Note: the PDK is modified. The flow below ran on ASAP7 with modified .lib files, in which the cells' delays, pin capacitances and power were randomly rescaled. The results are therefore not those of the original ASAP7. The other PDK files (.lef, .gds, wire RC) are unchanged.

===== config.mk =====
export PLATFORM = asap7
export DESIGN_NAME = instr_feeder
export DESIGN_NICKNAME = d
export VERILOG_FILES = /design/src/rtl/instr_feeder.sv
export SDC_FILE = /design/constraint.sdc
export NUM_CORES = 1
export LEC_CHECK = 0
export BC_NLDM_LIB_FILES = /design/modified/asap7sc7p5t_AO_RVT_FF_nldm_211120.lib /design/modified/asap7sc7p5t_INVBUF_RVT_FF_nldm_220122.lib /design/modified/asap7sc7p5t_OA_RVT_FF_nldm_211120.lib /design/modified/asap7sc7p5t_SIMPLE_RVT_FF_nldm_211120.lib /design/modified/asap7sc7p5t_SEQ_RVT_FF_nldm_220123.lib
export BUFFER_PORTS_ARGS = -buffer_cell BUFx3_ASAP7_75t_R
export CORE_MARGIN = 1
export CORE_UTILIZATION = 61
export CORNER = BC
export CTS_BUF_LIST = BUFx8_ASAP7_75t_R
export CTS_CLUSTER_SIZE = 40
export DETAILED_ROUTE_END_ITERATION = 10
export PLACE_DENSITY = 0.84
export SLEW_MARGIN = 25
export SYNTH_ARGS = -nofsm -noshare
export SYNTH_HDL_FRONTEND = slang
export SYNTH_SLANG_ARGS = --single-unit

===== constraint.sdc =====
# times in ps, capacitances in fF
create_clock -name Clock -period 355 [get_ports Clock]
set_input_delay 17.75 -clock Clock [delete_from_list [all_inputs] [get_ports Clock]]
set_output_delay 17.75 -clock Clock [all_outputs]
set_load 1 [all_outputs]

===== src/rtl/instr_feeder.sv =====
// Program-memory instruction source for the multicycle processor.
// Issues one word per Run strobe, appends mvi immediates, paces on Done and stops on a halt sentinel.
module instr_feeder #(
  parameter int         ADDR_WIDTH = 5,
  parameter logic [2:0] OP_MVI     = 3'b001,
  parameter logic [2:0] OP_HALT    = 3'b111,
  parameter int         TIMEOUT    = 16
) (
  input  logic                  Clock,
  input  logic                  Resetn,
  input  logic                  Start,
  input  logic                  LoadEn,
  input  logic [ADDR_WIDTH-1:0] LoadAddr,
  input  logic [15:0]           LoadData,
  input  logic                  Done,
  output logic [15:0]           DIN,
  output logic                  Run,
  output logic                  Busy,
  output logic                  Halted,
  output logic                  Error,
  output logic [ADDR_WIDTH-1:0] PC,
  output logic [15:0]           InstrCount
);

  localparam int DEPTH       = 1 << ADDR_WIDTH;
  localparam int TIMER_WIDTH = $clog2(TIMEOUT + 1);

  typedef enum logic [2:0] {
    IDLE,
    FETCH,
    ISSUE,
    IMM,
    WAIT,
    HALT,
    ERROR
  } state_t;

  state_t                 state;
  logic [15:0]            mem [DEPTH];
  logic [15:0]            word_reg;
  logic [TIMER_WIDTH-1:0] timer;
  logic [ADDR_WIDTH-1:0]  pc_plus1;
  logic [ADDR_WIDTH-1:0]  pc_plus2;
  logic [15:0]            fetch_word;
  logic [15:0]            next_word;

  assign pc_plus1   = PC + ADDR_WIDTH'(1);
  assign pc_plus2   = PC + ADDR_WIDTH'(2);
  assign fetch_word = mem[PC];
  assign next_word  = mem[pc_plus1];
  assign DIN        = word_reg;

  // Loads are refused while a program is executing so the running code cannot be modified under it.
  always_ff @(posedge Clock) begin
    if (LoadEn && !Busy) begin
      mem[LoadAddr] <= LoadData;
    end
  end

  // timer holds the number of cycles elapsed since the Run cycle; it reads 1 in the first IMM/WAIT cycle.
  always_ff @(posedge Clock or negedge Resetn) begin
    if (!Resetn) begin
      state      <= IDLE;
      PC         <= '0;
      word_reg   <= '0;
      timer      <= '0;
      InstrCount <= '0;
      Run        <= 1'b0;
      Busy       <= 1'b0;
      Halted     <= 1'b0;
      Error      <= 1'b0;
    end else begin
      case (state)
        IDLE, HALT, ERROR: begin
          if (Start) begin
            state      <= FETCH;
            PC         <= '0;
            InstrCount <= '0;
            Busy       <= 1'b1;
            Halted     <= 1'b0;
            Error      <= 1'b0;
          end
        end
        FETCH: begin
          if (fetch_word[8:6] == OP_HALT) begin
            state  <= HALT;
            Busy   <= 1'b0;
            Halted <= 1'b1;
          end else begin
            state    <= ISSUE;
            word_reg <= fetch_word;
            Run      <= 1'b1;
          end
        end
        ISSUE: begin
          Run   <= 1'b0;
          timer <= TIMER_WIDTH'(1);
          if (word_reg[8:6] == OP_MVI) begin
            word_reg <= next_word;
            PC       <= pc_plus2;
            state    <= IMM;
          end else begin
            PC    <= pc_plus1;
            state <= WAIT;
          end
        end
        IMM, WAIT: begin
          // A Done arriving in the same cycle the timer expires still completes the instruction.
          if (Done) begin
            InstrCount <= InstrCount + 16'd1;
            state      <= FETCH;
          end else if (timer == TIMER_WIDTH'(TIMEOUT)) begin
            state <= ERROR;
            Busy  <= 1'b0;
            Error <= 1'b1;
          end else begin
            timer <= timer + TIMER_WIDTH'(1);
          end
        end
        default: begin
          state <= IDLE;
          Run   <= 1'b0;
          Busy  <= 1'b0;
        end
      endcase
    end
  end

endmodule


===== asap7_excerpts/config.mk =====
# Some lines of asap7/config.mk
# A value set with ?= is a default, which the design's own settings replace.
export DONT_USE_CELLS          = *x1p*_ASAP7* *xp*_ASAP7*
export DONT_USE_CELLS          += SDF* ICG*
export MIN_ROUTING_LAYER       ?= M2
export MIN_CLK_ROUTING_LAYER   ?= M4
export MAX_ROUTING_LAYER       ?= M7

===== asap7_excerpts/tech.lef =====
# Some lines of asap7/lef/asap7_tech_1x_201209.lef
LAYER M2
  TYPE ROUTING ;
  DIRECTION HORIZONTAL ;
  WIDTH 0.018 ;
  PITCH 0.045 0.036 ;
END M2
LAYER M3
  TYPE ROUTING ;
  DIRECTION VERTICAL ;
  PITCH 0.036 ;
  WIDTH 0.018 ;
END M3
LAYER M4
  TYPE ROUTING ;
  DIRECTION HORIZONTAL ;
  PITCH 0.048 ;
  WIDTH 0.024 ;
END M4
LAYER M5
  TYPE ROUTING ;
  DIRECTION VERTICAL ;
  PITCH 0.048 ;
  WIDTH 0.024 ;
END M5
LAYER M6
  TYPE ROUTING ;
  DIRECTION HORIZONTAL ;
  PITCH 0.064 ;
  WIDTH 0.032 ;
END M6
LAYER M7
  TYPE ROUTING ;
  DIRECTION VERTICAL ;
  PITCH 0.064 ;
  WIDTH 0.032 ;
  TYPE ROUTING ;
  DIRECTION VERTICAL ;
END M7
# Some lines of asap7/lef/asap7sc7p5t_28_R_1x_220121a.lef
SITE asap7sc7p5t
  CLASS CORE ;
  SIZE 0.054 BY 0.270 ;
END asap7sc7p5t

===== asap7_excerpts/setRC.tcl =====
# Some lines of asap7/setRC.tcl
# Resistance in kohm and capacitance in fF, per um of wire. Final timing uses extracted values instead.
set_layer_rc -layer M2 -resistance 4.62311E-02 -capacitance 1.84542E-01
set_layer_rc -layer M3 -resistance 3.63251E-02 -capacitance 1.53955E-01
set_layer_rc -layer M4 -resistance 2.03083E-02 -capacitance 1.89434E-01
set_layer_rc -layer M5 -resistance 1.93005E-02 -capacitance 1.71593E-01
set_layer_rc -layer M6 -resistance 1.18619E-02 -capacitance 1.76146E-01
set_layer_rc -layer M7 -resistance 1.25311E-02 -capacitance 1.47030E-01
set_wire_rc -signal -resistance 3.23151E-02 -capacitance 1.73323E-01
set_wire_rc -clock -resistance 5.13971E-02 -capacitance 1.44549E-01

===== asap7_excerpts/modified/cells.lib =====
/* modified .lib (not the original values) */
/* An excerpt, not the whole library; the values are the modified ones that the flow read. It holds,
   for a selection of cell families, the type with the most total area after synthesis of the first
   run. It also covers part of the worst setup path after synthesis of the first run. Delay tables
   are given for some arcs of that path, cut to the rows and columns near its slews and loads. The
   other tables are samples, cut to their first index points. Units and nominal conditions, the same
   in each file, are given once. Other cells, attributes and tables are omitted. */
/* /design/modified/asap7sc7p5t_AO_RVT_FF_nldm_211120.lib (modified) */
library (asap7sc7p5t_AO_RVT_FF_nldm_211120) {
  delay_model : table_lookup;
  capacitive_load_unit (1,ff);
  leakage_power_unit : "1pW";
  time_unit : "1ps";
  voltage_unit : "1V";
  nom_voltage : 0.77;
  lu_table_template (delay_template_7x7_x1) {
    variable_1 : input_net_transition;
    variable_2 : total_output_net_capacitance;
  }
  power_lut_template (power_template_7x7_x1) {
    variable_1 : input_transition_time;
    variable_2 : total_output_net_capacitance;
  }
  cell (AO211x2_ASAP7_75t_R) {
    area : 0.23328;
    pin (Y) {
      direction : output;
      function : "(A1 * A2) + (B) + (C)";
      max_capacitance : 92.16;
      timing () {
        related_pin : "A1";
        timing_sense : positive_unate;
        timing_type : combinational;
        cell_fall (delay_template_7x7_x1) {
          index_1 ("10, 20");
          index_2 ("2.88, 5.76, 11.52");
          values ( \
            "16.4731, 19.8053, 25.6624", \
            "17.7762, 21.1218, 26.9627" \
          );
        }
      }
    }
    pin (A1) {
      direction : input;
      capacitance : 1.28876;
    }
    pin (A2) {
      direction : input;
      capacitance : 1.22122;
    }
    pin (B) {
      direction : input;
      capacitance : 1.16588;
    }
    pin (C) {
      direction : input;
      capacitance : 1.21784;
    }
  }
  cell (AO21x1_ASAP7_75t_R) {
    area : 0.08748;
    leakage_power () {
      value : 131.224;
    }
    pin (Y) {
      direction : output;
      function : "(A1 * A2) + (B)";
      max_capacitance : 46.08;
      internal_power () {
        related_pin : "B";
        when : "(!A1 * !A2)";
        rise_power (power_template_7x7_x1) {
          index_1 ("5, 10");
          index_2 ("0.72, 1.44");
          values ( \
            "0.150721, 0.157812", \
            "0.143484, 0.149319" \
          );
        }
      }
    }
    pin (A1) {
      direction : input;
      capacitance : 0.79981;
    }
    pin (A2) {
      direction : input;
      capacitance : 0.818083;
    }
    pin (B) {
      direction : input;
      capacitance : 0.818457;
    }
  }
}
/* /design/modified/asap7sc7p5t_INVBUF_RVT_FF_nldm_220122.lib (modified) */
library (asap7sc7p5t_INVBUF_RVT_FF_nldm_211120) {
  lu_table_template (delay_template_7x7_x1) {
    variable_1 : input_net_transition;
    variable_2 : total_output_net_capacitance;
  }
  cell (BUFx2_ASAP7_75t_R) {
    area : 0.0729;
    leakage_power () {
      value : 91.3275;
    }
    pin (Y) {
      direction : output;
      function : "A";
      max_capacitance : 92.16;
      timing () {
        related_pin : "A";
        timing_sense : positive_unate;
        timing_type : combinational;
        cell_rise (delay_template_7x7_x1) {
          index_1 ("5, 10, 20");
          index_2 ("1.44, 2.88, 5.76");
          values ( \
            "8.08479, 9.54185, 12.1255", \
            "9.05625, 10.5096, 13.0949", \
            "10.7779, 12.2221, 14.8008" \
          );
        }
      }
    }
    pin (A) {
      direction : input;
      capacitance : 0.68091;
    }
  }
  cell (INVx1_ASAP7_75t_R) {
    area : 0.04374;
    leakage_power () {
      value : 48.5981;
    }
    pin (Y) {
      direction : output;
      function : "!A";
      max_capacitance : 46.08;
    }
    pin (A) {
      direction : input;
      capacitance : 0.943528;
    }
  }
  cell (INVx2_ASAP7_75t_R) {
    area : 0.05832;
    pin (Y) {
      direction : output;
      function : "!A";
      max_capacitance : 92.16;
      timing () {
        related_pin : "A";
        timing_sense : negative_unate;
        timing_type : combinational;
        cell_fall (delay_template_7x7_x1) {
          index_1 ("20, 40");
          index_2 ("1.44, 2.88, 5.76");
          values ( \
            "4.28698, 6.00585, 8.63211", \
            "5.38003, 7.70296, 11.2096" \
          );
        }
      }
    }
    pin (A) {
      direction : input;
      capacitance : 1.82222;
    }
  }
}
/* /design/modified/asap7sc7p5t_OA_RVT_FF_nldm_211120.lib (modified) */
library (asap7sc7p5t_OA_RVT_FF_nldm_211120) {
  lu_table_template (delay_template_7x7_x1) {
    variable_1 : input_net_transition;
    variable_2 : total_output_net_capacitance;
  }
  power_lut_template (power_template_7x7_x1) {
    variable_1 : input_transition_time;
    variable_2 : total_output_net_capacitance;
  }
  cell (OA211x2_ASAP7_75t_R) {
    area : 0.11664;
    leakage_power () {
      value : 175.792;
    }
    pin (Y) {
      direction : output;
      function : "(A1 * B * C) + (A2 * B * C)";
      max_capacitance : 92.16;
      timing () {
        related_pin : "A1";
        timing_sense : positive_unate;
        timing_type : combinational;
        cell_rise (delay_template_7x7_x1) {
          index_1 ("5, 10");
          index_2 ("1.44, 2.88, 5.76");
          values ( \
            "12.7769, 14.6807, 17.825", \
            "13.7139, 15.5546, 18.714" \
          );
        }
      }
      internal_power () {
        related_pin : "C";
        when : "(!A1 * A2 * B)";
        rise_power (power_template_7x7_x1) {
          index_1 ("5, 10, 20");
          index_2 ("1.44, 2.88");
          values ( \
            "0.251546, 0.258122", \
            "0.249213, 0.255566", \
            "0.246318, 0.251685" \
          );
        }
      }
    }
    pin (A1) {
      direction : input;
      capacitance : 0.654811;
    }
    pin (A2) {
      direction : input;
      capacitance : 0.690207;
    }
    pin (B) {
      direction : input;
      capacitance : 0.528791;
    }
    pin (C) {
      direction : input;
      capacitance : 0.541186;
    }
  }
}
/* /design/modified/asap7sc7p5t_SIMPLE_RVT_FF_nldm_211120.lib (modified) */
library (asap7sc7p5t_SIMPLE_RVT_FF_nldm_250407) {
  lu_table_template (delay_template_7x7) {
    variable_1 : input_net_transition;
    variable_2 : total_output_net_capacitance;
  }
  cell (AND2x2_ASAP7_75t_R) {
    area : 0.08748;
    cell_leakage_power : 91.3895;
    leakage_power () {
      value : 91.3895;
    }
    pin (Y) {
      direction : output;
      function : "(A * B)";
      max_capacitance : 92.16;
    }
    pin (A) {
      direction : input;
      capacitance : 0.593803;
    }
    pin (B) {
      direction : input;
      capacitance : 0.605862;
    }
  }
  cell (AND2x4_ASAP7_75t_R) {
    area : 0.1458;
    pin (Y) {
      direction : output;
      function : "(A * B)";
      max_capacitance : 184.32;
      timing () {
        related_pin : "B";
        timing_sense : positive_unate;
        timing_type : combinational;
        cell_rise (delay_template_7x7) {
          index_1 ("5, 10, 20");
          index_2 ("2.88, 5.76");
          values ( \
            "10.8179, 12.7398", \
            "11.9399, 13.8588", \
            "13.9251, 15.8553" \
          );
        }
      }
    }
    pin (A) {
      direction : input;
      capacitance : 1.1847;
    }
    pin (B) {
      direction : input;
      capacitance : 1.14166;
    }
  }
  cell (NAND2x1_ASAP7_75t_R) {
    area : 0.08748;
    cell_leakage_power : 93.4692;
    leakage_power () {
      value : 93.4692;
    }
    pin (Y) {
      direction : output;
      function : "(!A) + (!B)";
      max_capacitance : 46.08;
      timing () {
        related_pin : "A";
        timing_sense : negative_unate;
        timing_type : combinational;
        cell_rise (delay_template_7x7) {
          index_1 ("5, 10");
          index_2 ("0.72, 1.44");
          values ( \
            "6.4366, 8.09848", \
            "7.797, 9.46881" \
          );
        }
      }
    }
    pin (A) {
      direction : input;
      capacitance : 1.1653;
    }
    pin (B) {
      direction : input;
      capacitance : 1.16699;
    }
  }
  cell (NOR2x1_ASAP7_75t_R) {
    area : 0.08748;
    cell_leakage_power : 59.176;
    leakage_power () {
      value : 59.176;
    }
    pin (Y) {
      direction : output;
      function : "(!A * !B)";
      max_capacitance : 46.08;
      timing () {
        related_pin : "A";
        timing_sense : negative_unate;
        timing_type : combinational;
        cell_rise (delay_template_7x7) {
          index_1 ("5, 10");
          index_2 ("0.72, 1.44");
          values ( \
            "5.07968, 6.49394", \
            "5.9921, 7.4515" \
          );
        }
      }
    }
    pin (A) {
      direction : input;
      capacitance : 1.12212;
    }
    pin (B) {
      direction : input;
      capacitance : 1.13732;
    }
  }
  cell (OR3x1_ASAP7_75t_R) {
    area : 0.08748;
    cell_leakage_power : 64.0699;
    leakage_power () {
      value : 64.0699;
    }
    pin (Y) {
      direction : output;
      function : "(A) + (B) + (C)";
      max_capacitance : 46.08;
    }
    pin (A) {
      direction : input;
      capacitance : 0.928247;
    }
    pin (B) {
      direction : input;
      capacitance : 0.870726;
    }
    pin (C) {
      direction : input;
      capacitance : 0.917701;
    }
  }
  cell (OR5x1_ASAP7_75t_R) {
    area : 0.11664;
    pin (Y) {
      direction : output;
      function : "(A) + (B) + (C) + (D) + (E)";
      max_capacitance : 46.08;
      timing () {
        related_pin : "E";
        timing_sense : positive_unate;
        timing_type : combinational;
        cell_fall (delay_template_7x7) {
          index_1 ("20, 40, 80");
          index_2 ("2.88, 5.76");
          values ( \
            "33.6986, 40.4841", \
            "35.6169, 42.4276", \
            "38.2286, 45.1362" \
          );
        }
      }
    }
    pin (A) {
      direction : input;
      capacitance : 0.805623;
    }
    pin (B) {
      direction : input;
      capacitance : 0.741919;
    }
    pin (C) {
      direction : input;
      capacitance : 0.739073;
    }
    pin (D) {
      direction : input;
      capacitance : 0.73965;
    }
    pin (E) {
      direction : input;
      capacitance : 0.797542;
    }
  }
  cell (TIEHIx1_ASAP7_75t_R) {
    area : 0.04374;
    cell_leakage_power : 0.916737;
    leakage_power () {
      value : 0.916737;
    }
    pin (H) {
      direction : output;
      function : "1";
    }
  }
  cell (XNOR2x1_ASAP7_75t_R) {
    area : 0.17496;
    pin (Y) {
      direction : output;
      function : "(A * B) + (!A * !B)";
      max_capacitance : 46.08;
      timing () {
        related_pin : "B";
        timing_sense : non_unate;
        timing_type : combinational;
        cell_rise (delay_template_7x7) {
          index_1 ("10, 20");
          index_2 ("0.72, 1.44");
          values ( \
            "6.95799, 8.5008", \
            "8.38616, 10.1871" \
          );
        }
      }
    }
    pin (A) {
      direction : input;
      capacitance : 2.28646;
    }
    pin (B) {
      direction : input;
      capacitance : 2.31097;
    }
  }
  cell (XNOR2x2_ASAP7_75t_R) {
    area : 0.16038;
    cell_leakage_power : 168.258;
    leakage_power () {
      value : 168.258;
    }
    pin (Y) {
      direction : output;
      function : "(A * B) + (!A * !B)";
      max_capacitance : 92.16;
    }
    pin (A) {
      direction : input;
      capacitance : 1.47185;
    }
    pin (B) {
      direction : input;
      capacitance : 1.3795;
    }
  }
}
/* /design/modified/asap7sc7p5t_SEQ_RVT_FF_nldm_220123.lib (modified) */
library (asap7sc7p5t_SEQ_RVT_FF_nldm_220123) {
  lu_table_template (delay_template_7x7) {
    variable_1 : input_net_transition;
    variable_2 : total_output_net_capacitance;
  }
  power_lut_template (passive_power_template_7x1) {
    variable_1 : input_transition_time;
  }
  cell (DFFASRHQNx1_ASAP7_75t_R) {
    area : 0.37908;
    pin (QN) {
      direction : output;
      function : "IQN";
      max_capacitance : 46.08;
      timing () {
        related_pin : "CLK";
        timing_sense : non_unate;
        timing_type : rising_edge;
        cell_rise (delay_template_7x7) {
          index_1 ("5, 10");
          index_2 ("1.44, 2.88, 5.76");
          values ( \
            "24.6902, 28.2463, 34.1499", \
            "25.6206, 29.1784, 35.0807" \
          );
        }
      }
    }
    pin (CLK) {
      direction : input;
      capacitance : 0.684287;
    }
    pin (D) {
      direction : input;
      capacitance : 0.847863;
    }
    pin (RESETN) {
      direction : input;
      capacitance : 1.09196;
    }
    pin (SETN) {
      direction : input;
      capacitance : 1.58367;
    }
    ff (IQN,IQNN) {
      clear : "!SETN";
      clocked_on : "CLK";
      next_state : "!D";
      preset : "!RESETN";
    }
  }
  cell (DFFHQNx1_ASAP7_75t_R) {
    area : 0.2916;
    leakage_power () {
      value : 194.4;
    }
    pin (QN) {
      direction : output;
      function : "IQN";
      max_capacitance : 46.08;
    }
    pin (CLK) {
      direction : input;
      capacitance : 0.709934;
      internal_power () {
        when : "(!D * !QN)";
        fall_power (passive_power_template_7x1) {
          index_1 ("5, 10");
          values ( \
            "0.802932, 0.796451" \
          );
        }
      }
    }
    pin (D) {
      direction : input;
      capacitance : 0.845036;
    }
    ff (IQN,IQNN) {
      clocked_on : "CLK";
      next_state : "!D";
    }
  }
}

Results with the modified .lib:
======== Yosys cells after proc, flatten, opt, wreduce, memory -nomap -nowiden ========
Memory sizes are Yosys's and may differ from the RTL's.
Cells that the tools add are included.
word-level totals
  memory bits (writable) .................. 512
  register bits after elaboration ......... 49
  memories kept ........................... 1
  bits of input ports ..................... 26
memories
  name  words  width  read ports  clocked after Yosys merged registers in  wr ports  RTL line  text
  mem   32     16     2           0                                        1         39        logic [15:0] mem [DEPTH];
cells by class
  reductions and logical operators ........ 20
  bitwise logic cells ..................... 2
  add/subtract/negate cells ............... 4
  muxes and demuxes ....................... 33
  equal/unequal tests ..................... 18
operator list
  operator                 count
  $mux W16                 4
  $pmux W16 S2             2
  $mux W5                  4
  $pmux W5 S2              2
  $add A16 B1 Y16 const B  1
  $ne A2 B2 Y1 const B     8
  $mux W3                  5
  $eq A3 B3 Y1 const B     4
  $pmux W3 S4              1
  $reduce_and A3 Y1        4
  $mux W1                  11
  $add A5 B1 Y5 const B    2
  $reduce_bool A2 Y1       5
  $eq A3 B1 Y1 const B     2
  $eq A3 B2 Y1 const B     2
  $pmux W1 S2              3
  $reduce_and A2 Y1        3
  $add A5 B2 Y5 const B    1
  $eq A5 B5 Y1 const B     1
  $reduce_and A5 Y1        1
  $reduce_or A5 Y1         1
  $pmux W1 S4              1
  $reduce_and A4 Y1        1
  $logic_not A3 Y1         1
  other kinds (6)          7

======== Depth between registers and ports, before layout ========
Gate-level depths: netlist of the first run.
  word-level depth ........................ 4
  depth in mapped cells ................... 13
  mapped depth without buffers ............ 8

======== Worst setup path after synthesis of the first run ========
Ideal clock, no wire load.
  path type ............................... register -> register
  from .................................... register state[2]
  to ...................................... register InstrCount[15]
  buffers on the path ..................... 0
  setup time .............................. 8.8 ps
  data arrival time ....................... 195.8 ps
  required time ........................... 346.2 ps
  period minus slack after synthesis ...... 204.6 ps
  setup slack ............................. 150.4 ps
  stages on the path, launching flop included .. 9
  path through ............................ DFFASRHQNx1 > INVx2 > OR3x1 > AO21x2 > AO211x2 > OR5x1 > OR5x1 > XNOR2x1 > AND2x4
between the ends
  longest elaborated chain between the ends .. 4
  elaborated cells on any way between the ends .. 12
  classes of those cells .................. eq/ne (6); mux (1); reduce/logical (5)
RTL lines
  element                                                       RTL line  text
  start: declaration                                            38        state_t state;
  start signal: assignment                                      63        state <= IDLE;
  start signal: assignment                                      76        state <= FETCH;
  start signal: assignment                                      86        state <= HALT;
  $eq A3 B3 Y1 (tied with other cells)                          73        case (state)
  $reduce_or A3 Y1 or $reduce_or A2 Y1 (tied branches)          n/a
  $ne A2 B2 Y1 (no line) or $reduce_bool A2 Y1 (tied branches)  n/a
  $reduce_and A3 Y1 (no line)                                   n/a
  end signal: assignment                                        110       InstrCount <= InstrCount + 16'd1;
  end: declaration                                              22        output logic [15:0] InstrCount
Several ways; a longest one is shown, not always the timed one.
A chain may end at the register's enable or synchronous reset.

======== Worst setup path in the final report of the first run ========
  from .................................... register PC[0]
  to ...................................... register word_reg[14], in the netlist DIN[14]
between the ends
  longest elaborated chain between the ends .. 4
  elaborated cells on any way between the ends .. 8
  classes of those cells .................. add/sub (1); eq/ne (2); mux (3); reduce/logical (1); memory (1)
RTL lines
  element                                            RTL line  text
  start: declaration                                 21        output logic [ADDR_WIDTH-1:0] PC,
  start signal: assignment                           100       PC <= pc_plus2;
  start signal: assignment                           103       PC <= pc_plus1;
  $add A5 B1 Y5 or $mem_v2 Z32 W16 (tied branches)   n/a
  $mem_v2 Z32 W16 (*)                                n/a
  $mux W16 or $ne A2 B2 Y1 (tied branches)           n/a
  $pmux W16 S2 or $reduce_and A3 Y1 (tied branches)  n/a
  end signal: assignment                             91        word_reg <= fetch_word;
  end signal: assignment                             99        word_reg <= next_word;
  end: declaration                                   40        logic [15:0] word_reg;
Mark *: on every way between the ends. The rest lies on a longest branch, timed or not. The select of a mux whose other input is x is not followed.

======== Use of the excerpt's cells after synthesis of the first run ========
instances and area
  cell type         count  total area (µm²)
  DFFHQNx1          512    149.299
  AO21x1            657    57.474
  OA211x2           390    45.490
  NOR2x1            447    39.104
  NAND2x1           330    28.868
  BUFx2             339    24.713
  DFFASRHQNx1       49     18.575
  INVx1             300    13.122
  OR3x1             141    12.335
  AND2x2            126    11.022
  XNOR2x2           9      1.443
  XNOR2x1           2      0.350
  AO211x2           1      0.233
  OR5x1             2      0.233
  AND2x4            1      0.146
  INVx2             1      0.058
  TIEHIx1           1      0.044
  other types (25)  460    52.094
  total             3768   454.604

======== Worst setup path after synthesis of the first run, arc by arc ========
Ideal clock, no wire load.
start of the path
  path type ............................... register -> register
  clock arrival at the launching flip-flop .. 0.0 ps
arcs
  cell type    timing arc  edge in and out  slew at the input (ps)  fanout  load capacitance (fF)  cell delay (ps)  output arrival (ps)
  DFFASRHQNx1  CLK -> QN   rise -> rise     0.0                     5       5.44                   32.6             32.6
  INVx2        A -> Y      rise -> fall     25.6                    4       3.36                   7.0              39.5
  OR3x1        A -> Y      fall -> fall     8.5                     4       3.29                   21.4             60.9
  AO21x2       A1 -> Y     fall -> fall     16.7                    7       5.57                   22.1             83.0
  AO211x2      A1 -> Y     fall -> fall     14.6                    7       5.95                   20.6             103.6
  OR5x1        D -> Y      fall -> fall     15.2                    5       4.88                   37.6             141.3
  OR5x1        E -> Y      fall -> fall     25.7                    2       2.98                   34.5             175.7
  XNOR2x1      B -> Y      fall -> rise     18.5                    1       1.14                   9.2              184.9
  AND2x4       B -> Y      rise -> rise     11.6                    1       0.85                   10.9             195.8
end of the path
  data arrival time ....................... 195.8 ps
  required time ........................... 346.2 ps
  setup slack ............................. 150.4 ps

Results with the modified .lib:
==> results.py, run 1 <==
metrics = {
    "detailed_routing": {
        "wire_per_inst_um": 2.709,
        "drt_first_pass_iters": 7,
        "drc_errors": 0,
        "routed_wl_um": 10760,
        "dr.first_iter.drc_count": 1106,
        "via_count": 33520,
        "vias_per_cell": 8.438,
        "antenna_left": 0,
        "wl_m4_um": 1722,
        "m3WireLength_um": 5188,
        "wl_m2_um": 3580,
    },
    "synth": {
        "synthArstFlopShare_pct": 8.734,
        "avgSynthCellArea_um2": 0.1206,
        "netlist_area_um2": 454.6,
        "syn_inst": 3768,
        "ys_seq_area_share_pct": 36.93,
        "yosys-top-cells-area": "DFFHQNx1, AO21x1, OA211x2",
        "ys_types": 42,
        "netlist.area_leader.share_pct": 32.84,
        "netlist_top_cells_count": "AO21x1, DFFHQNx1, NOR2x1",
        "yosysMostFrequentCell": "AO21x1",
        "yosysTopAreaCell": "DFFHQNx1",
        "ys_seq_elements": 561,
        "synth_warnings": 1,
        "synth_flop_cell": "DFFHQNx1",
    },
    "worst_setup_path": {
        "reg2reg_slack_ps": 70,
        "critical_path_class": "reg2reg",
        "critPathArrivalTime_ps": 322,
        "ff2ff_path_depth": 9,
        "worstPathRequired_ps": 393,
        "cp-start-kind": "register",
        "end_kind": "register",
        "critPathMaxFanout": 77,
    },
    "sta": {
        "finalClockSkew_ps": 4.173,
        "finalCritPeriodShare_pct": 80.15,
        "hold_violations": 0,
        "finalSetupViolations": 0,
        "final-max-slew-violation-count": 0,
        "tightest_slew_ps": 256.1,
        "relSlewSlack_pct": 19.97,
        "timing.fmax_mhz": 3515,
        "setup_tns_ps": 0,
        "rsz0062_at_grt": "false",
        "fin_crit_ps": 284.5,
    },
    "clock_network": {
        "htree_levels": 3,
        "numCtsBuffers": 68,
        "clkSinkCount": 561,
        "clk_pin_slew_worst_paths_ps": 9,
        "postCtsSetupBuffers": 0,
        "cts_tree": "done",
        "cts_resized": 0,
        "ctsHoldBuffers": 22,
        "cts_root_buf": "BUFx8",
        "clock_latency_ps": 45,
        "clock_path_buffers": 3,
    },
    "floorplan": {
        "std_cell_rows": 100,
        "core_um2": 736.3,
        "start_util_pct": 61.74,
        "ioPinCount": 67,
        "die_h_um": 29.30,
        "die_area_um2": 858.4,
        "die_w_um": 29.30,
    },
    "power": {
        "switching_share_pct": 37.87,
        "pwr-share-comb_pct": 48.9,
        "powerDensity_nw_per_um2": 32390,
        "p_int_uw": 9394,
        "power_switching_uw": 5725,
        "ir_worst_vdd_mv": 13.26,
        "leakage_uw": 0.3708,
        "seq_power_share_pct": 36.7,
        "p_clk_share_pct": 14.4,
    },
    "global_route": {
        "overflow": 0,
        "grt_first_pass_wirelength_um": 16010,
        "grt_use_total_pct": 14.60,
        "grt_pass1_vias": 28650,
        "grt_start_max_net_pins": 123,
    },
    "final_layout": {
        "final_core_util_pct": 63.41,
        "layout-drive-gt1-share_pct": 23.86,
        "postLayoutCellArea_um2": 466.9,
        "finalNetCount": 3704,
        "area_growth_pct": 2.697,
        "diodes": 0,
    },
    "outcome": {
        "status": "finished, final reports clean",
    },
    "place": {
        "port_buffers": 66,
        "place_area_um2": 449.6,
        "dp_hpwl_um": 6641,
        "gp_congestion": 0.6019,
    },
    "run": {
        "drv_cap": 0,
    },
    "hold_path": {
        "worstHoldPathType": "in2async",
    },
}
[layout make-up]
class                      count  area (um^2)
clock buffer                  79        13.82
tap                          251        7.319
tie                           49        2.143
sequential                   561        167.9
fill                        3876        269.4
multi-input combinational   2550        247.3
timing repair buffer         147        13.65
clock inverter                34        1.545
inverter                     301        13.24
[cells in the final DEF, fill, tap and decap left out, drive strengths merged]
master / instances
AND4: 11
OR4: 10
OAI21: 13
INV: 335
OA211: 390
AO31: 4
DFFHQN: 512
NOR2: 447
OR3: 141
OA222: 1
OA22: 3
AOI21: 109
AND5: 1
OR5: 2
NAND2: 331
AO32: 2
AO21: 658
AND2: 127
BUF: 226
OR2: 25
NAND3: 1
AO221: 25
OA31: 2
TIEHI: 49
OA21: 90
OAI22: 3
DFFASRHQN: 49
AND3: 100
XNOR2: 11
AO211: 1
AO22: 1
AOI22: 2
AOI221: 1
AOI211: 37
XOR2: 1
[power groups by stage]
stage,Clock [uW],Sequential (uW),Combinational (uW)
2_1_floorplan,0,5500,6780
3_3_place_gp,0,5600,7210
3_5_place_dp,0,5610,7260
4_1_cts,2170,5550,7280
5_1_grt,2240,5610,7620
6_report,2170,5560,7390
[stage by stage]
stage | std cells | power (uW) | setup WS, ps | hold WS, ps
2_1_floorplan | 3816 | 12280 | 150.4 | 7.439
3_3_place_gp | 3836 | 12810 | 104.9 | 24.77
3_5_place_dp | 3836 | 12870 | 104.9 | 24.72
4_1_cts | 3971 | 15000 | 102.2 | 0.2216
5_1_grt | 3972 | 15470 | 73.07 | 1.145
6_report | 3972 | 15120 | 70.47 | 4.063
[per-layer routing]
metal / vias up / global-route usage [%] / part of all wire [%]
M7: - / 0.03883 / 0.065
M6: 4 / 0.07852 / 0.24
M5: 17 / 2.458 / 2.2
M4: 217 / 4.696 / 16
M3: 2753 / 29.28 / 48
M2: 17930 / 34.87 / 33
M1: 12590 / - / -
[registers in the layout, summed over array words and instances (netlist names), 3 cells and up]
signal,count
PC,5
mem,512
state,3
InstrCount,16
timer,5
DIN,16
[cells by family (layout without fill, tap and decap cells)]
group	count (synthesis)	count (layout)	synth area share [%]
DFF	561	561	36.93
AOI/OAI and AO/OA	1342	1342	30.82
and+or+nand+nor	1196	1196	23.14
other	1	49	0.009622
xor gates and xnor gates	12	12	0.4298
buffers and inverters	656	561	8.669
[path summary, 6_finish.rpt]
check,from,end
min in group Clock,LoadData[5],mem[11][5]$_DFFE_PP_
hold reg to reg,Halted$_DFFE_PN0P_,Halted$_DFFE_PN0P_
max in group asynchronous,Resetn,InstrCount[6]$_DFFE_PN0P_
setup / recovery,PC[0]$_DFFE_PN0P_,DIN[14]$_DFFE_PN0P_
setup reg to reg,PC[0]$_DFFE_PN0P_,DIN[14]$_DFFE_PN0P_
hold / removal,Resetn,InstrCount[4]$_DFFE_PN0P_
[worst max-delay path, stage by stage, from the launching register on]
cell	delay, ps
DFFASRHQNx1	42
INVx3	32
BUFx6f	20
OA211x2	42
OR3x1	15
OA211x2	18
OR3x1	22
AND3x1	13
AOI211x1	10
AOI21x1	7
Power figures use the tool's default switching activity.
==> run 2, diff against run 1 <==
==> constraint.sdc (replaced) <==
# times in ps, capacitances in fF
create_clock -name Clock -period 280 [get_ports Clock]
set_input_delay 14 -clock Clock [delete_from_list [all_inputs] [get_ports Clock]]
set_output_delay 14 -clock Clock [all_outputs]
set_load 1 [all_outputs]
Results with the modified .lib:
==> run 2 against run 1 <==
Against the previous run: largest cell class unchanged; clock power grew 27%; worst setup slack lost 63 ps; wire length grew 2.2%; combinational power grew 29%; power grew 28%; critical path depth is the same; worst hold slack lost 1.9 ps; register-to-register slack lost 63 ps; cell area grew 1.5%.
==> results.py, run 2 (synthesized netlist as in run 1, its figures left out) <==
metrics = {
    "outcome": {
        "status": "finished, final reports clean",
    },
    "place": {
        "dp_hpwl_um": 7151,
        "port_buffers": 66,
        "place_worst_setup_slack_ps": 44.27,
        "gp_congestion": 0.6253,
        "dp_cells": 3894,
    },
    "detailed_routing": {
        "drt_first_pass_iters": 5,
        "wire_per_inst_um": 2.723,
        "via_count": 34190,
        "drc_errors": 0,
        "vias_per_cell": 8.465,
        "antenna_left": 0,
        "routed_wl_um": 11000,
        "dr.first_iter.drc_count": 942,
    },
    "worst_setup_path": {
        "crit_slowest_cell": "DFFASRHQNx1",
        "worstPathRequired_ps": 319,
        "critPathTopFamily": "compound AO/OA/AOI/OAI gates",
        "critPathMaxFanout": 66,
        "cp-start-kind": "register",
        "ff2ff_path_depth": 9,
        "critical_path_class": "reg2reg",
        "critPathLaunch": "PC[0]$_DFFE_PN0P_",
        "reg2reg_slack_ps": 8,
        "end_kind": "register",
        "worstPathCellList": "BUFx6f, BUFx6f, OA211x2, AO21x1, OA211x2, OR3x1, AND3x1, AOI211x1, AOI21x1",
        "cp_num_cells": 9,
        "critPathCapture": "DIN[9]$_DFFE_PN0P_",
        "critPathMaxStageDelay_ps": 47,
        "timing.rr.end": "DIN[9]$_DFFE_PN0P_",
        "cp_num_buf_inv": 2,
        "critPathArrivalTime_ps": 311,
        "reg2reg_from": "PC[0]$_DFFE_PN0P_",
    },
    "run": {
        "drv_cap": 0,
    },
    "clock_network": {
        "clkSinkCount": 561,
        "htree_levels": 3,
        "numCtsBuffers": 67,
        "clock_latency_ps": 46,
        "cts_root_buf": "BUFx8",
        "clock_path_buffers": 3,
        "clk_pin_slew_worst_paths_ps": 9,
        "postCtsSetupBuffers": 0,
        "cts_tree": "done",
    },
    "power": {
        "ir_worst_vdd_mv": 18.06,
        "p_int_uw": 11990,
        "powerDensity_nw_per_um2": 40850,
        "pwr-share-comb_pct": 49.4,
        "leakage_uw": 0.3794,
        "power_switching_uw": 7370,
        "seq_power_share_pct": 36.4,
        "p_clk_share_pct": 14.2,
        "switching_share_pct": 38.07,
    },
    "global_route": {
        "grt_first_pass_wirelength_um": 16430,
        "overflow": 0,
        "grt_use_total_pct": 14.99,
        "grt_pass1_vias": 29620,
        "grt_start_max_net_pins": 67,
    },
    "sta": {
        "finalClockSkew_ps": 4.910,
        "hold_violations": 0,
        "setup_slack_ps": 7.731,
        "tightest_slew_ps": 184.6,
        "finalCritPeriodShare_pct": 97.24,
        "timing.fmax_mhz": 3673,
        "finalSetupViolations": 0,
        "setup_tns_ps": 0,
        "final-max-slew-violation-count": 0,
        "fin_crit_ps": 272.3,
        "rsz0062_at_grt": "false",
        "relSlewSlack_pct": 42.32,
    },
    "hold_path": {
        "whs_path_depth": 3,
        "worstHoldPathType": "in2reg",
    },
    "final_layout": {
        "final_cell_mix": "AO21x1, DFFHQNx1, NOR2x1, OA211x2, NAND2x1",
        "finalNetCount": 3777,
        "top_register": "mem",
        "layoutNonFillerInstCount": 4039,
        "largest_register_ffs": 512,
        "layout-drive-gt1-share_pct": 25.45,
        "final_core_util_pct": 64.36,
        "mostFrequentLayoutCell": "AO21x1",
        "area_growth_pct": 4.243,
        "nFillCells": 3757,
        "diodes": 0,
    },
    "floorplan": {
        "std_cell_rows": 100,
        "ioPinCount": 67,
        "core_um2": 736.3,
        "die_area_um2": 858.4,
        "die_h_um": 29.30,
        "die_w_um": 29.30,
        "start_util_pct": 61.74,
    },
}
## run 2: cell types whose count changed in the layout (fill, tap and decap cells not counted), sizes merged
cell  change
BUF      +74
INV       -7
## run 2: routing by layer
metal	wire [um]	GRT usage, %	up-vias
M1	-	-	12730
M2	3606	35.45	18320
M3	5353	30.72	2843
M4	1740	3.840	289
M5	296	3.054	8
M6	3	0	0
M7	0	0	-
## run 2: power groups by stage
stage               Sequential (uW)  Combinational (uW)  Clock [uW]
detailed placement             7120                9400           0
finish                         7050                9550        2750
global route                   7120                9850        2840
CTS                            7050                9460        2740
floorplan                      6980                8590           0
global placement               7110                9330           0
## run 2: worst min path at each step
stage                             startpoint             endpoint  slack (ps)
final                            LoadData[2]  mem[2][2]$_DFFE_PP_           2
after global routing             LoadData[8]  mem[1][8]$_DFFE_PP_           1
after CTS                        LoadData[5]  mem[1][5]$_DFFE_PP_        0.08
after detailed placement  Halted$_DFFE_PN0P_   Halted$_DFFE_PN0P_          25
after global placement    Halted$_DFFE_PN0P_   Halted$_DFFE_PN0P_          25
after floorplan                       Resetn     Busy$_DFFE_PN0P_           4
## run 2: what timing repair did
item / 4_1_cts / 5_1_grt
hold buffers: 39 / 0
endpoints found under the hold margin: 221 / 0
gates resized for setup: 0 / 0
## run 2: worst register-to-register path: cells and delay by family, from the launching register on
family	cells	stage delay, ps
AO/OA/AOI/OAI	5	144
flip-flops	1	47
buffers and inverters	2	40
AND/OR/NAND/NOR	2	35
## run 2: cell type report
class,instances,area (um^2),share of cell area (%)
sequential,561,167.9,35.42
clock inverter,27,1.356,0.2861
multi-input combinational,2550,247.3,52.18
clock buffer,79,13.82,2.917
tap,251,7.319,1.544
tie,49,2.143,0.4523
timing repair buffer,221,20.86,4.403
inverter,301,13.24,2.794
## run 2: per-stage QoR
step | cell area, um^2 | total power [uW] | hold slack (ps)
after CTS | 473.9 | 19250 | 0.07634
after global placement | 455.9 | 16440 | 24.77
after floorplan | 456.7 | 15570 | 3.689
after global routing | 473.9 | 19800 | 0.9982
final | 473.9 | 19360 | 2.199
after detailed placement | 455.9 | 16510 | 25.16
==> run 3, diff against run 2 <==
--- a/config.mk
+++ b/config.mk
@@ -8,12 +8,12 @@
 export BC_NLDM_LIB_FILES = /design/modified/asap7sc7p5t_AO_RVT_FF_nldm_211120.lib /design/modified/asap7sc7p5t_INVBUF_RVT_FF_nldm_220122.lib /design/modified/asap7sc7p5t_OA_RVT_FF_nldm_211120.lib /design/modified/asap7sc7p5t_SIMPLE_RVT_FF_nldm_211120.lib /design/modified/asap7sc7p5t_SEQ_RVT_FF_nldm_220123.lib
 export BUFFER_PORTS_ARGS = -buffer_cell BUFx3_ASAP7_75t_R
 export CORE_MARGIN = 1
-export CORE_UTILIZATION = 61
+export CORE_UTILIZATION = 30
 export CORNER = BC
 export CTS_BUF_LIST = BUFx8_ASAP7_75t_R
-export CTS_CLUSTER_SIZE = 40
+export CTS_CLUSTER_SIZE = 16
 export DETAILED_ROUTE_END_ITERATION = 10
-export PLACE_DENSITY = 0.84
+export PLACE_DENSITY = 0.51
 export SLEW_MARGIN = 25
 export SYNTH_ARGS = -nofsm -noshare
 export SYNTH_HDL_FRONTEND = slang
Results with the modified .lib:
==> run 3 against run 2 <==
Against the previous run: first-iteration DRC count decreased by 15%; worst setup slack improved by 0.095 ps; worst hold slack improved by 2.9 ps; power increased by 1.3%; combinational power increased by 1%; global-route usage decreased by 5.9 points; via count decreased by 1.9%; critical path depth unchanged; cell area increased by 0.62%.
==> results.py, run 3 (synthesized netlist as in run 1, its figures left out) <==
metrics = {
    "outcome": {
        "status": "finished, final reports clean",
    },
    "worst_setup_path": {
        "critPathMaxStageDelay_ps": 43,
        "crit_slowest_cell": "DFFASRHQNx1",
        "critPathLaunch": "PC[0]$_DFFE_PN0P_",
        "cp-start-kind": "register",
        "reg2reg_from": "PC[0]$_DFFE_PN0P_",
        "end_kind": "register",
        "worstPathRequired_ps": 322,
        "critPathArrivalTime_ps": 314,
        "critical_path_class": "reg2reg",
        "worstPathCellList": "INVx3, BUFx6f, OA211x2, OR3x1, AO21x1, OA22x2, AO31x2, NAND2x2, AOI21x1",
        "cp_num_buf_inv": 2,
        "critPathTopFamily": "compound AO/OA/AOI/OAI gates",
        "critPathMaxFanout": 31,
    },
    "place": {
        "dp_hpwl_um": 8366,
        "port_buffers": 66,
        "gp_congestion": 0.5925,
    },
    "sta": {
        "hold_violations": 0,
        "timing.fmax_mhz": 3674,
        "finalClockSkew_ps": 4.025,
        "fin_crit_ps": 272.2,
        "final-max-slew-violation-count": 0,
        "finalCritPeriodShare_pct": 97.21,
        "setup_tns_ps": 0,
        "relSlewSlack_pct": 49.44,
        "tightest_slew_ps": 161.8,
        "rsz0062_at_grt": "false",
        "finalSetupViolations": 0,
    },
    "clock_network": {
        "cts_tree": "done",
        "clk_pin_slew_worst_paths_ps": 10,
        "cts_resized": 0,
        "cts_root_buf": "BUFx8",
        "clock_path_buffers": 3,
        "clock_latency_ps": 48,
        "numCtsBuffers": 70,
        "htree_levels": 3,
        "clkSinkCount": 561,
    },
    "power": {
        "leakage_uw": 0.3782,
        "switching_share_pct": 38.56,
        "p_clk_share_pct": 14.8,
        "p_int_uw": 12040,
        "pwr-share-comb_pct": 49.2,
        "powerDensity_nw_per_um2": 41110,
        "power_switching_uw": 7560,
        "ir_worst_vdd_mv": 9.911,
        "seq_power_share_pct": 35.9,
    },
    "detailed_routing": {
        "drt_first_pass_iters": 4,
        "antenna_left": 0,
        "vias_per_cell": 8.077,
        "via_count": 33540,
        "drc_errors": 0,
        "routed_wl_um": 12960,
        "dr.first_iter.drc_count": 805,
        "wire_per_inst_um": 3.121,
    },
    "final_layout": {
        "area_growth_pct": 4.885,
        "nFillCells": 7076,
        "final_core_util_pct": 31.76,
        "layout-drive-gt1-share_pct": 25.46,
        "top_register": "mem",
        "largest_register_ffs": 512,
        "finalNetCount": 3770,
        "register_area_um2": 167.9,
        "mostFrequentLayoutCell": "AO21x1",
        "multi_input_area_um2": 247.3,
        "final_cell_mix": "AO21x1, DFFHQNx1, NOR2x1, OA211x2, NAND2x1",
        "diodes": 0,
    },
    "run": {
        "drv_cap": 0,
    },
    "global_route": {
        "top_usage_layer": "M2",
        "gr-usage-m4_pct": 2.399,
        "grt_use_total_pct": 9.067,
        "grt_first_pass_wirelength_um": 18350,
        "use_m2_pct": 21.78,
        "grtUsagem3_pct": 18.58,
        "grt_pass1_vias": 28430,
        "grt_start_max_net_pins": 65,
        "overflow": 0,
    },
    "floorplan": {
        "start_util_pct": 30.28,
        "die_w_um": 40.93,
        "die_area_um2": 1675,
        "die_h_um": 40.93,
        "ioPinCount": 67,
        "core_um2": 1501,
        "std_cell_rows": 143,
    },
    "hold_path": {
        "worstHoldPathType": "in2async",
    },
}
run 3: power groups by stage:
stage          clock network, uW  logic [uW]  registers [uW]
2_1_floorplan                  0        8590            6980
3_3_place_gp                   0        9540            7130
3_5_place_dp                   0        9550            7120
4_1_cts                     2940        9610            7050
5_1_grt                     3040       10000            7120
6_report                    2910        9650            7050
run 3: tightest hold or removal path, stage by stage:
cell and delay (ps):
BUFx2 6, BUFx3 6, BUFx2 40
run 3: repair_timing:
item / 4_1_cts / 5_1_grt
setup buffers: 0 / 0
endpoints found under the setup margin: 0 / 0
endpoints found under the hold margin: 276 / 0
hold buffers: 38 / 0
run 3: cell type report:
type / count / area share (%)
well taps: 358 / 2.189
clock buffers: 83 / 3.046
inverters: 301 / 2.776
multi-input cells: 2550 / 51.86
flip-flops and latches: 561 / 35.21
clock inverters: 39 / 0.4220
repair buffers: 211 / 4.049
tie cells: 49 / 0.4495
run 3: metrics by stage:
stage                     cells  hold WS (ps)  total power (uW)  instance area, um^2  setup WS [ps]
after floorplan            3816         3.689             15570                456.7          75.35
after global placement     3992         24.58             16670                457.5          38.05
after detailed placement   3992         24.58             16670                457.5          34.13
after CTS                  4152      0.006481             19600                476.8          32.08
after global routing       4152         2.870             20170                476.8          7.903
final                      4152         5.136             19600                476.8          7.826
run 3: layer usage:
metal	part of all wire [%]	vias up	wire (um)
M7	0	-	0
M6	0	0	0
M5	1.6	0	211
M4	8.1	168	1046
M3	49	1601	6290
M2	42	19040	5409
M1	-	12730	-
run 3: path summary, 6_finish.rpt:
check	endpoint	slack, ps	cells past startpoint
worst max-delay path	DIN[1]$_DFFE_PN0P_	8	9
worst min-delay path	timer[1]$_DFFE_PN0P_	5	3
worst max register to register	DIN[1]$_DFFE_PN0P_	8	9
worst min register to register	Run$_DFFE_PN0P_	24	1
max in group asynchronous	DIN[15]$_DFFE_PN0P_	235	3
min in group Clock	mem[2][14]$_DFFE_PP_	6	3
